[src/rtl/pipe_stall_ctrl_if.sv]
// Handshake bundle between the pipeline stages and the central stall/flush controller.
// The master side is the pipeline (requesters); the slave side is pipe_stall_ctrl.
interface pipe_stall_ctrl_if #(
    parameter int STALL_W = 8,
    parameter int TMR_W   = 6,
    parameter int CNT_W   = 32,
    parameter int LVL_W   = $clog2(STALL_W)
);
    logic [STALL_W-1:0] stallreq;
    logic               mc_start;
    logic [TMR_W-1:0]   mc_len;
    logic               mc_done;
    logic               flush_req;
    logic [LVL_W-1:0]   flush_lvl;
    logic               flush_ack;
    logic [STALL_W-1:0] stall;
    logic [STALL_W-1:0] flush;
    logic               stall_timeout;
    logic [CNT_W-1:0]   stall_cycles;
    logic [CNT_W-1:0]   flush_count;

    modport master (
        output stallreq, mc_start, mc_len, flush_req, flush_lvl,
        input  mc_done, flush_ack, stall, flush, stall_timeout, stall_cycles, flush_count
    );

    modport slave (
        input  stallreq, mc_start, mc_len, flush_req, flush_lvl,
        output mc_done, flush_ack, stall, flush, stall_timeout, stall_cycles, flush_count
    );
endinterface

[src/rtl/pipe_stall_ctrl.sv]
// Central pipeline hazard controller: merges stage stall requests with a multi-cycle-op
// timer into one hold vector, arbitrates flushes, and keeps a watchdog and perf counters.
module pipe_stall_ctrl #(
    parameter int STALL_W    = 8,
    parameter int MC_STAGE   = 4,
    parameter int TMR_W      = 6,
    parameter int WDOG_LIMIT = 1023,
    parameter int CNT_W      = 32
) (
    input  logic             clk,
    input  logic             rst_n,
    pipe_stall_ctrl_if.slave bus
);

    localparam int LVL_W = $clog2(STALL_W);
    localparam int WD_W  = $clog2(WDOG_LIMIT + 1);
    localparam logic [LVL_W-1:0] MAX_LVL = LVL_W'(STALL_W - 2);
    localparam logic [LVL_W-1:0] MC_LVL  = LVL_W'(MC_STAGE);

    typedef enum logic {
        IDLE,
        MCYC
    } mc_state_t;

    mc_state_t          state, state_nxt;
    logic [TMR_W-1:0]   mc_cnt, mc_cnt_nxt;
    logic [TMR_W-1:0]   mc_l;
    logic               mc_active_raw;
    logic               mc_done_c;
    logic [STALL_W-1:0] req_mask;
    logic [STALL_W-1:0] mc_mask;
    logic [STALL_W-1:0] stall_raw;
    logic [STALL_W-1:0] chk_raw;
    logic [STALL_W-1:0] flush_mask;
    logic [LVL_W-1:0]   f_lvl;
    logic               killed;
    logic               accept;
    logic               kill_now;
    logic [WD_W-1:0]    wd_cnt;
    logic               timeout_q;
    logic [CNT_W-1:0]   stall_cycles_q;
    logic [CNT_W-1:0]   flush_count_q;

    // Ones over bits [k:0]; a shift past the top bit yields an all-ones mask.
    function automatic logic [STALL_W-1:0] ones_upto(input logic [LVL_W-1:0] k);
        return ~({STALL_W{1'b1}} << (32'(k) + 32'd1));
    endfunction

    // The highest requesting stage wins; it holds itself and everything upstream.
    always_comb begin
        req_mask = '0;
        for (int i = 0; i < STALL_W; i++) begin
            if (bus.stallreq[i]) begin
                req_mask = ones_upto(LVL_W'(i));
            end
        end
    end

    assign mc_l          = (bus.mc_len == '0) ? TMR_W'(1) : bus.mc_len;
    assign mc_active_raw = (state == MCYC) || ((state == IDLE) && bus.mc_start);
    assign mc_mask       = mc_active_raw ? ones_upto(MC_LVL) : '0;
    assign stall_raw     = req_mask | mc_mask;

    // A flush that reaches the MC stage kills the op, so its hold cannot block the flush.
    assign f_lvl      = (bus.flush_lvl > MAX_LVL) ? MAX_LVL : bus.flush_lvl;
    assign killed     = (f_lvl >= MC_LVL);
    assign flush_mask = ones_upto(f_lvl);
    assign chk_raw    = req_mask | (killed ? '0 : mc_mask);
    assign accept     = bus.flush_req && ((chk_raw & ~flush_mask) == '0);
    assign kill_now   = accept && killed;

    always_comb begin
        state_nxt  = state;
        mc_cnt_nxt = mc_cnt;
        mc_done_c  = 1'b0;
        case (state)
            IDLE: begin
                if (bus.mc_start && !kill_now) begin
                    if (mc_l == TMR_W'(1)) begin
                        mc_done_c = 1'b1;
                    end else begin
                        state_nxt  = MCYC;
                        mc_cnt_nxt = mc_l - TMR_W'(1);
                    end
                end
            end
            MCYC: begin
                if (kill_now) begin
                    state_nxt  = IDLE;
                    mc_cnt_nxt = '0;
                end else if (mc_cnt == TMR_W'(1)) begin
                    mc_done_c  = 1'b1;
                    state_nxt  = IDLE;
                    mc_cnt_nxt = '0;
                end else begin
                    mc_cnt_nxt = mc_cnt - TMR_W'(1);
                end
            end
            default: begin
                state_nxt  = IDLE;
                mc_cnt_nxt = '0;
            end
        endcase
    end

    always_ff @(posedge clk or negedge rst_n) begin
        if (!rst_n) begin
            state  <= IDLE;
            mc_cnt <= '0;
        end else begin
            state  <= state_nxt;
            mc_cnt <= mc_cnt_nxt;
        end
    end

    // Watchdog counts consecutive PC-hold cycles; the timeout flag stays set until reset.
    always_ff @(posedge clk or negedge rst_n) begin
        if (!rst_n) begin
            wd_cnt    <= '0;
            timeout_q <= 1'b0;
        end else if (bus.stall[0]) begin
            if (wd_cnt != WD_W'(WDOG_LIMIT)) begin
                wd_cnt <= wd_cnt + WD_W'(1);
            end
            if (wd_cnt >= WD_W'(WDOG_LIMIT - 1)) begin
                timeout_q <= 1'b1;
            end
        end else begin
            wd_cnt <= '0;
        end
    end

    always_ff @(posedge clk or negedge rst_n) begin
        if (!rst_n) begin
            stall_cycles_q <= '0;
            flush_count_q  <= '0;
        end else begin
            if (bus.stall[0] && (stall_cycles_q != '1)) begin
                stall_cycles_q <= stall_cycles_q + CNT_W'(1);
            end
            if (bus.flush_ack && (flush_count_q != '1)) begin
                flush_count_q <= flush_count_q + CNT_W'(1);
            end
        end
    end

    assign bus.stall         = (rst_n && !accept) ? stall_raw : '0;
    assign bus.flush         = (rst_n && accept) ? flush_mask : '0;
    assign bus.flush_ack     = rst_n && accept;
    assign bus.mc_done       = rst_n && mc_done_c;
    assign bus.stall_timeout = timeout_q;
    assign bus.stall_cycles  = stall_cycles_q;
    assign bus.flush_count   = flush_count_q;

endmodule

[src/flat_wrapper.sv]
// flat-port wrapper written by rule: the top's interface ports become plain ports
module pipe_stall_ctrl_flat 
#(
    parameter int STALL_W    = 8,
    parameter int MC_STAGE   = 4,
    parameter int TMR_W      = 6,
    parameter int WDOG_LIMIT = 1023,
    parameter int CNT_W      = 32
)
  (clk, rst_n, bus_stallreq, bus_mc_start, bus_mc_len, bus_flush_req, bus_flush_lvl, bus_mc_done, bus_flush_ack, bus_stall, bus_flush, bus_stall_timeout, bus_stall_cycles, bus_flush_count);
  pipe_stall_ctrl_if #(.STALL_W(STALL_W), .TMR_W(TMR_W), .CNT_W(CNT_W)) bus_i ();
  input  logic clk;
  input  logic rst_n;
  input wire logic [$bits(bus_i.stallreq)-1:0] bus_stallreq;
  input wire logic [$bits(bus_i.mc_start)-1:0] bus_mc_start;
  input wire logic [$bits(bus_i.mc_len)-1:0] bus_mc_len;
  input wire logic [$bits(bus_i.flush_req)-1:0] bus_flush_req;
  input wire logic [$bits(bus_i.flush_lvl)-1:0] bus_flush_lvl;
  output wire logic [$bits(bus_i.mc_done)-1:0] bus_mc_done;
  output wire logic [$bits(bus_i.flush_ack)-1:0] bus_flush_ack;
  output wire logic [$bits(bus_i.stall)-1:0] bus_stall;
  output wire logic [$bits(bus_i.flush)-1:0] bus_flush;
  output wire logic [$bits(bus_i.stall_timeout)-1:0] bus_stall_timeout;
  output wire logic [$bits(bus_i.stall_cycles)-1:0] bus_stall_cycles;
  output wire logic [$bits(bus_i.flush_count)-1:0] bus_flush_count;
  assign bus_i.stallreq = bus_stallreq;
  assign bus_i.mc_start = bus_mc_start;
  assign bus_i.mc_len = bus_mc_len;
  assign bus_i.flush_req = bus_flush_req;
  assign bus_i.flush_lvl = bus_flush_lvl;
  assign bus_mc_done = bus_i.mc_done;
  assign bus_flush_ack = bus_i.flush_ack;
  assign bus_stall = bus_i.stall;
  assign bus_flush = bus_i.flush;
  assign bus_stall_timeout = bus_i.stall_timeout;
  assign bus_stall_cycles = bus_i.stall_cycles;
  assign bus_flush_count = bus_i.flush_count;
  pipe_stall_ctrl #(.STALL_W(STALL_W), .MC_STAGE(MC_STAGE), .TMR_W(TMR_W), .WDOG_LIMIT(WDOG_LIMIT), .CNT_W(CNT_W)) u_core (.clk(clk), .rst_n(rst_n), .bus(bus_i));
endmodule
[config.mk]
export PLATFORM = asap7
export DESIGN_NAME = pipe_stall_ctrl_flat
export DESIGN_NICKNAME = d
export VERILOG_FILES = /design/src/rtl/pipe_stall_ctrl_if.sv /design/src/rtl/pipe_stall_ctrl.sv /design/src/flat_wrapper.sv
export SDC_FILE = /design/constraint.sdc
export NUM_CORES = 1
export LEC_CHECK = 0
export ABC_AREA = 1
export BUFFER_PORTS_ARGS = -buffer_cell BUFx4_ASAP7_75t_R
export CORE_ASPECT_RATIO = 0.6
export CORE_UTILIZATION = 45
export CORNER = BC
export DETAILED_ROUTE_END_ITERATION = 10
export PLACE_DENSITY = 0.7
export SYNTH_ARGS = -nofsm -noshare
export SYNTH_HDL_FRONTEND = slang
export SYNTH_SLANG_ARGS = --single-unit
[constraint.sdc]
# times in ps, capacitances in fF
create_clock -name clk -period 250 [get_ports clk]
set_input_delay 25 -clock clk [delete_from_list [all_inputs] [get_ports clk]]
set_output_delay 25 -clock clk [all_outputs]
set_load 1 [all_outputs]
==> reports/metrics.csv, run 1 <==
metric,value,unit
status,"finished, violations left",
failing checks,negative setup slack,
r2r endpoint,u_core.bus.stall_cycles[0]$_DFFE_PN0P_,
cell count after synthesis,648,
reg-to-reg startpoint,u_core.state$_DFF_PN0_,
Area growth syn-to-layout,29.3,%
gr usage total,0.0843,
htree depth,3,
design area,110,um^2
die span in y,12.7,um
Root Driver,BUFx4,
worst vdd ir,5.98,mV
Simple-Gate Fraction of Synth Area,0.316,
max-slew violation count,0,
synthesized area,85.4,um^2
"top cells by area, synth","DFFASRHQNx1, XOR2x2, NAND2x1",
wire length on M3,788,um
Mean Syn Cell Area,0.132,um^2
Ports,104,
hold depth,4,
DR WL M4,180,um
"Arr. time, crit path",309,ps
vias per inst,6.44,
initial core utilization,0.458,
CP bufs+invs,5,
Yosys reg bits,82,
xor and xnor area share after synthesis,0.0976,
synth cell count leaders,"INVx1, DFFASRHQNx1, NAND2x1, NOR2x1, XOR2x2",
DRC,0,
Max Clock Freq,3700,MHz
Crit Path Max Fanout,5,
CP peak stage delay,52,ps
Adder-Cell Fraction of Synth Area,0,
DRT Pass-1 Iters,3,
Final ANT Viol Nets,0,
WS Path Type,reg -> reg,
Setup TNS Final,-421,ps
vias in the first global route,5649,
largest family of logic cells by synthesized area,simple AND/OR/NAND/NOR gates,
period utilisation layout,1.08,
Detailed Route WL,1780,um
Pwr Density,13400,nW/um^2
post-synth top area cell,DFFASRHQNx1,
Worst Hold Path EP,u_core.mc_cnt[1]$_DFFE_PN0P_,
placed cell area,103,um^2
die area,251,um^2
"count leader, synth",INVx1,
top-area cell type share of the netlist area,0.364,
core box area,187,um^2
fin nets,916,
share of cells above drive strength 1,0.373,
# setup viols final,43,
Worst setup startpoint,u_core.state$_DFF_PN0_,
iteration-0 DRC count of the detailed router,125,
dpl ws,3.78,ps
Slew headroom,0.461,
Slew @ Worst Pin,172,ps
Std-Cell Rows,39,
critical path required time,288,ps
"reg-to-reg slack, setup",-20,ps
CTS tree,done,
post-detailed-route wirelength per cell,1.81,um
antenna cells,0,
"Clk pin slew, worst setup/hold paths",20,ps
Power Total,1480,uW
PortBufs,102,
CTS Buf Count,9,
Synth async-reset ratio,1.00,
Setup Skew,5.79,ps
setup ws final,-20.2,ps
"CP delay by family, top",buffers and inverters,
R2R depth,12,
Ys Warns,1,
Compound-Gate Fraction of Synth Area,0.132,
vias,6303,
Worst Hold Launch,bus_mc_len[1],
distinct cell type count after synthesis,34,
M2 WL,764,um
Die Span X,19.8,um
sequential area share after synthesis,0.364,
RSZ-0062 raised after global routing,true,
clock tree sinks,82,
"Min Clock Period, post-route",270,ps
final core occ,0.592,
largest net degree at the start of global routing,63,
hpwl dp,1330,um
Hold Fails Final Rpt,0,
static leakage,0.0661,uW
total gr overflow,0,
Max Cap Violations,0,
cell breakdown of the critical path,NAND2x2 > INVx2 > AOI21x1 > NOR3x1 > BUFx3 > AOI21x1 > BUFx3 > NAND2x2 > AOI21x1 > BUFx3 > BUFx6f > XOR2x2,
CTS max path bufs,2,
Worst setup EP type,flop,
Synth Flop Type,DFFASRHQNx1,
Hold Path Class,in -> reg,
first-pass GRT wire length,2730,um
Worst path slowest cell,DFFASRHQNx1,
Clock Latency Late Sink,52,ps
Critical Path Start Type,flop,
RePlAce Congestion,0.571,
[what timing repair did]
action,in CTS,in global routing
gates resized for setup,23,41
setup buffers,11,14
gates cloned,1,5
endpoints found under the setup margin,17,53
hold buffers,2,0
pin swaps,14,34
endpoints found under the hold margin,20,0
[layout by cell type (no fill, tap or decap), types with 4 or more instances in the layout]
cell	count
OAI21x1	48
NAND2x2	32
TIEHIx1	82
AND2x2	23
AND3x1	49
BUFx4f	4
NAND3x1	10
NAND2x1	54
NOR2x1	67
INVx2	8
INVx1	113
XOR2x2	52
AO21x1	21
BUFx6f	21
BUFx2	4
BUFx4	100
OA21x2	10
NOR2x2	11
AOI21x1	17
DFFASRHQNx1	82
BUFx3	53
NOR3x1	10
[worst max path at each step]
stage | slack (ps) | cells past startpoint | to
floorplan | 0.06 | 10 | u_core.bus.flush_count[10]$_DFFE_PN0P_
finish | -20 | 12 | u_core.bus.stall_cycles[0]$_DFFE_PN0P_
CTS | -17 | 9 | bus_mc_done
global placement | 8 | 13 | u_core.bus.flush_count[21]$_DFFE_PN0P_
detailed placement | 4 | 13 | u_core.bus.flush_count[28]$_DFFE_PN0P_
global route | -27 | 9 | bus_mc_done
[cells by family after synthesis]
family | count (synthesis)
AOI/OAI and AO/OA | 101
DFF | 82
other | 2
buffers and inverters | 140
and+or+nand+nor | 271
xor gates and xnor gates | 52
[through the flow]
| step | instances | hold slack (ps) |
|---|---|---|
| after CTS | 959 | 9.98 |
| after detailed placement | 930 | 33.1 |
| after floorplan | 729 | 8.10 |
| after global placement | 930 | 33.5 |
| after global routing | 978 | 8.45 |
| final | 978 | 10.5 |
[flip-flops by register name, indices dropped and copies added, names as in the netlist]
register / cells
u_core.mc_cnt: 6
u_core.bus.stall_timeout: 1
u_core.wd_cnt: 10
u_core.bus.stall_cycles: 32
u_core.state: 1
u_core.bus.flush_count: 32
[cell type report]
cell class / instances / area, um^2
clock buffer: 10 / 1.15
clock inverter: 6 / 0.773
fill: 914 / 76.1
inverter: 121 / 5.41
multi-input combinational: 424 / 48.1
sequential: 82 / 31.1
tap: 78 / 2.27
tie: 83 / 3.63
timing repair buffer: 174 / 18.0
[metal layers]
metal | GRT usage | share of wire | up-vias
M1 | - | - | 2410
M2 | 0.219 | 0.43 | 3483
M3 | 0.148 | 0.44 | 349
M4 | 0.0314 | 0.10 | 61
M5 | 0.0194 | 0.024 | 0
M6 | 0 | 0 | 0
M7 | 0 | 0 | -
[where the power goes]
group          switching, uW  total [uW]  internal [uW]
logic                    308         626            317
clock network            198         329            131
registers               86.5         522            435
[worst reg2reg max path: stages, from the launching register on]
cell and delay, ps:
DFFASRHQNx1 52, NAND2x2 19, INVx2 11, AOI21x1 14, NOR3x1 22, BUFx3 19
AOI21x1 13, BUFx3 17, NAND2x2 7, AOI21x1 20, BUFx3 21, BUFx6f 17
XOR2x2 26
(Power assumes the default switching activity.)
==> run 2, diff against run 1 <==
REMOVE_ABC_BUFFERS = 1   (was not set)
==> run 2 against run 1 <==
Against the previous run:
- maximum frequency fell by 1.0%
- final area grew 1.7%
- combinational power up 4.6%
- routed wire length is 1.9% higher
- total power grew 2.0%
- cell count rose by 1.1%
- sequential power down 1%
- via count increased by 0.44%
- count of clock-buffer cells in the layout unchanged
- clock power rose by 2%
- largest cell class unchanged
- first-iteration DRC count is 49% lower
- the run still ends with negative setup slack unresolved
- largest power group unchanged
- critical endpoint is now bus_flush[1]
==> reports/metrics.csv, run 2 (same netlist as run 1, synthesis figures left out) <==
metric,value,unit
GR Util M4,0.0273,
Die Span X,19.8,um
initial core utilization,0.458,
vias in the first global route,5723,
sequential cell area,31.1,um^2
area of the multi-input gates,48.2,um^2
vias,6331,
GR Util M2,0.234,
switching power,599,uW
# fillers,997,
PortBufs,102,
Area growth syn-to-layout,31.4,%
wire length on M3,787,um
WS Path Type,reg -> out,
DRC,0,
Setup Skew,3.98,ps
Max Clock Freq,3660,MHz
max-slew violation count,0,
Clock Latency Late Sink,50,ps
Worst setup EP type,output pin,
post-detailed-route wirelength per cell,1.83,um
Pwr Density,13400,nW/um^2
die area,251,um^2
Ports,104,
M2 WL,791,um
Detailed Route WL,1810,um
CTS tree,done,
CP peak stage delay,51,ps
cell breakdown of the critical path,NAND2x2 > OAI21x1 > NAND2x1 > NOR3x1 > BUFx3 > AND3x2 > BUFx6f > OA21x2 > BUFx4,
Slew headroom,0.545,
static leakage,0.0678,uW
CTS max path bufs,2,
status,"finished, violations left",
Crit Path Max Fanout,7,
core box area,187,um^2
RSZ-0062 raised after global routing,true,
CTS Buf Count,9,
dpl ws,2.04,ps
vias per inst,6.40,
setup ws final,-23.0,ps
iteration-0 DRC count of the detailed router,64,
failing checks,negative setup slack,
fin nets,927,
first-pass GRT wire length,2880,um
"Clk pin slew, worst setup/hold paths",21,ps
Final ANT Viol Nets,0,
Hold Path Class,in -> reg,
DRT Pass-1 Iters,3,
M3 usage,0.154,
RePlAce Congestion,0.575,
die span in y,12.7,um
"leading cell type in the layout, fill and taps excluded",INVx1,
total gr overflow,0,
Max Cap Violations,0,
Std-Cell Rows,39,
Most Crowded Layer GR,M2,
"Arr. time, crit path",248,ps
Slew @ Worst Pin,146,ps
sw frac,0.398,
"Min Clock Period, post-route",273,ps
largest net degree at the start of global routing,63,
worst vdd ir,4.56,mV
htree depth,3,
gr usage total,0.0890,
Internal,906,uW
Worst path slowest cell,DFFASRHQNx1,
DR WL M4,170,um
most frequent cells in the layout,"INVx1, BUFx4, DFFASRHQNx1, TIEHIx1, NOR2x1",
share of cells above drive strength 1,0.382,
Critical Path Start Type,flop,
Power Total,1500,uW
critical path required time,225,ps
period utilisation layout,1.09,
Hold Fails Final Rpt,0,
clock tree sinks,82,
Root Driver,BUFx4,
sequential share of power,0.343,
# setup viols final,44,
Clock power frac,0.222,
hpwl dp,1400,um
combinational share of power,0.435,
antenna cells,0,
-- run 2: path summary, 6_finish.rpt --
check / from / end / slack, ps / cells after the start
worst max-delay path: u_core.state$_DFF_PN0_ / bus_flush[1] / -23 / 9
worst min-delay path: bus_mc_len[1] / u_core.mc_cnt[1]$_DFFE_PN0P_ / 11 / 4
worst max register to register: u_core.state$_DFF_PN0_ / u_core.bus.stall_cycles[9]$_DFFE_PN0P_ / -17 / 14
max in group asynchronous: rst_n / u_core.bus.stall_cycles[12]$_DFFE_PN0P_ / 184 / 3
min in group asynchronous: rst_n / u_core.bus.stall_cycles[24]$_DFFE_PN0P_ / 15 / 3
worst min register to register: u_core.bus.stall_cycles[19]$_DFFE_PN0P_ / u_core.bus.stall_cycles[19]$_DFFE_PN0P_ / 38 / 1
-- run 2: final cells by class --
class                           instances  share of cell area
Inverter                              121              0.0481
Clock inverter                          6             0.00714
Timing Repair Buffer                  185               0.176
Tie cell                               83              0.0323
Multi-Input combinational cell        424               0.429
Tap cell                               78              0.0203
Clock buffer                           10              0.0103
Sequential cell                        82               0.277
-- run 2: repair_timing --
item / in CTS / in global routing
hold buffers: 2 / 0
hold endpoints to repair: 20 / 0
setup endpoints to repair: 17 / 54
setup buffers: 18 / 23
pin swaps: 18 / 12
cloned: 0 / 1
gates resized for setup: 29 / 39
-- run 2: routing by layer --
layer / vias up / part of all wire
M7: - / 0
M6: 0 / 0
M5: 0 / 0.032
M4: 71 / 0.094
M3: 338 / 0.44
M2: 3491 / 0.44
M1: 2431 / -
-- run 2: metrics by stage --
stage	cell area, um^2	hold WS [ps]	TNS, ps	utilization	cells
after floorplan	86.7	8.10	-4416	-	710
after global placement	103	35.7	0	0.554	929
after detailed placement	103	35.6	0	0.554	929
after CTS	108	8.94	-438	0.579	965
after global routing	112	10.2	-956	0.602	989
final	112	10.7	-550	0.602	989
-- run 2: critical path: cells and delay by family (launching register included) --
family	cells	cell delay [ps]
buffers and inverters	3	49
AO/OA/AOI/OAI	2	30
AND/OR/NAND/NOR	4	65
flip-flops	1	51
-- run 2: power by group through the flow --
stage | sequential [uW] | clock (uW) | combinational [uW]
detailed placement | 529 | 0 | 595
floorplan | 545 | 0 | 394
global route | 522 | 353 | 689
CTS | 517 | 337 | 611
finish | 516 | 334 | 655
global placement | 527 | 0 | 590
==> run 3, diff against run 2 <==
SETUP_SLACK_MARGIN = 30.0   (was not set)
==> run 3 against run 2 <==
Against the previous run:
- the run still ends with negative setup slack unresolved
- sequential power is 1% higher
- final area is 7.4% higher
- sequential share of layout area is 1.9 points lower
- via count is 5.3% higher
- flip-flop and latch count stayed put
- highest routed layer unchanged
- first-iteration DRC count is 34% higher
==> reports/metrics.csv, run 3 (same netlist as run 1, synthesis figures left out) <==
metric,value,unit
Max Cap Violations,0,
vias in the first global route,6145,
clock tree sinks,82,
wire length on M3,862,um
Setup Skew,3.95,ps
vias,6666,
RSZ-0062 raised after global routing,true,
sw frac,0.400,
Max Clock Freq,3640,MHz
share of cells above drive strength 1,0.449,
"CP delay by family, top",simple AND/OR/NAND/NOR gates,
sequential share of power,0.334,
Root Driver,BUFx4,
setup ws final,-24.8,ps
worst hold margin,10.1,ps
Pwr Density,13000,nW/um^2
"leading cell type in the layout, fill and taps excluded",INVx1,
Worst path slowest cell,DFFASRHQNx1,
status,"finished, violations left",
DRC,0,
fin nets,969,
Final ANT Viol Nets,0,
RePlAce Congestion,0.575,
"Min Clock Period, post-route",275,ps
"Clk pin slew, worst setup/hold paths",21,ps
core box area,187,um^2
hpwl dp,1400,um
Slew headroom,0.538,
die span in y,12.7,um
antenna cells,0,
largest net degree at the start of global routing,63,
first-pass GRT wire length,3130,um
Slew @ Worst Pin,148,ps
Ports,104,
Internal,938,uW
# setup viols final,70,
"Arr. time, crit path",250,ps
period utilisation layout,1.10,
M2 WL,823,um
Std-Cell Rows,39,
DR WL M4,205,um
combinational share of power,0.453,
max-slew violation count,0,
cell breakdown of the critical path,NAND2x2 > INVx2 > AOI21x1 > NOR3x1 > BUFx3 > AND3x4 > BUFx6f > AND2x2 > BUFx4,
initial core utilization,0.458,
Detailed Route WL,1950,um
die area,251,um^2
post-detailed-route wirelength per cell,1.89,um
failing checks,negative setup slack,
Setup TNS Final,-867,ps
Die Span X,19.8,um
gr usage total,0.0969,
DRT Pass-1 Iters,4,
# fillers,923,
Area growth syn-to-layout,41.2,%
Clock Latency Late Sink,50,ps
Highest Signal Layer,M5,
CTS Buf Count,9,
PortBufs,102,
Worst setup EP type,output pin,
Crit Path Max Fanout,7,
CTS tree,done,
worst vdd ir,4.71,mV
critical path required time,225,ps
Clock power frac,0.213,
htree depth,3,
Critical Path Start Type,flop,
Hold Path Class,in -> reg,
WS Path Type,reg -> out,
most frequent cells in the layout,"INVx1, BUFx4, DFFASRHQNx1, TIEHIx1, BUFx3",
switching power,626,uW
vias per inst,6.47,
Hold Fails Final Rpt,0,
CP bufs+invs,4,
CTS max path bufs,2,
total gr overflow,0,
CP peak stage delay,52,ps
iteration-0 DRC count of the detailed router,86,
static leakage,0.0790,uW
## run 3: layout make-up
class | count | area [um^2] | share of cell area
Tie cell | 83 | 3.63 | 0.0301
Inverter | 121 | 5.51 | 0.0457
Timing Repair Buffer | 227 | 25.4 | 0.211
Sequential cell | 82 | 31.1 | 0.258
Clock inverter | 6 | 0.802 | 0.00665
Tap cell | 78 | 2.27 | 0.0189
Multi-Input combinational cell | 424 | 50.7 | 0.421
Clock buffer | 10 | 1.15 | 0.00955
## run 3: tightest hold or removal path: stages
cell and delay (ps):
BUFx4 16, OA21x2 15, AO21x1 11, AOI21x1 6
## run 3: worst paths after layout
kind,from,to,slack [ps],depth (start not counted)
setup / recovery,u_core.state$_DFF_PN0_,bus_flush[5],-25,9
hold / removal,bus_mc_len[1],u_core.mc_cnt[1]$_DFFE_PN0P_,10,4
setup reg to reg,u_core.state$_DFF_PN0_,u_core.bus.flush_count[14]$_DFFE_PN0P_,-21,13
hold reg to reg,u_core.bus.stall_cycles[19]$_DFFE_PN0P_,u_core.bus.stall_cycles[19]$_DFFE_PN0P_,38,1
max in group asynchronous,rst_n,u_core.bus.stall_cycles[15]$_DFFE_PN0P_,181,3
min in group asynchronous,rst_n,u_core.bus.stall_cycles[24]$_DFFE_PN0P_,14,3
## run 3: power by group through the flow
| stage | combinational [uW] | clock [uW] | sequential, uW |
|---|---|---|---|
| 4_1_cts | 685 | 337 | 516 |
| 2_1_floorplan | 394 | 0 | 545 |
| 3_5_place_dp | 595 | 0 | 529 |
| 6_report | 708 | 333 | 523 |
| 3_3_place_gp | 590 | 0 | 527 |
| 5_1_grt | 742 | 353 | 528 |
## run 3: metrics by stage
step	cell area, um^2	instances	setup WS, ps	utilization	total power, uW
6_report	121	1031	-24.8	0.647	1560
5_1_grt	121	1031	-33.8	0.647	1620
4_1_cts	117	1012	-23.7	0.628	1540
3_5_place_dp	103	929	2.04	0.554	1120
3_3_place_gp	103	929	6.23	0.554	1120
2_1_floorplan	86.7	710	-134	-	939
## run 3: timing repair
action,in CTS,in global routing
hold buffers,2,0
endpoints found under the setup margin,90,99
hold endpoints to repair,20,0
setup buffers,60,18
gates cloned,5,1
pin swaps,39,26
gates resized for setup,121,42
## run 3: per-layer routing
layer  track usage  vias to the layer above
M7        0.000456                        -
M6        0.000494                        0
M5          0.0250                        0
M4          0.0275                       72
M3           0.172                      420
M2           0.254                     3661
M1               -                     2513
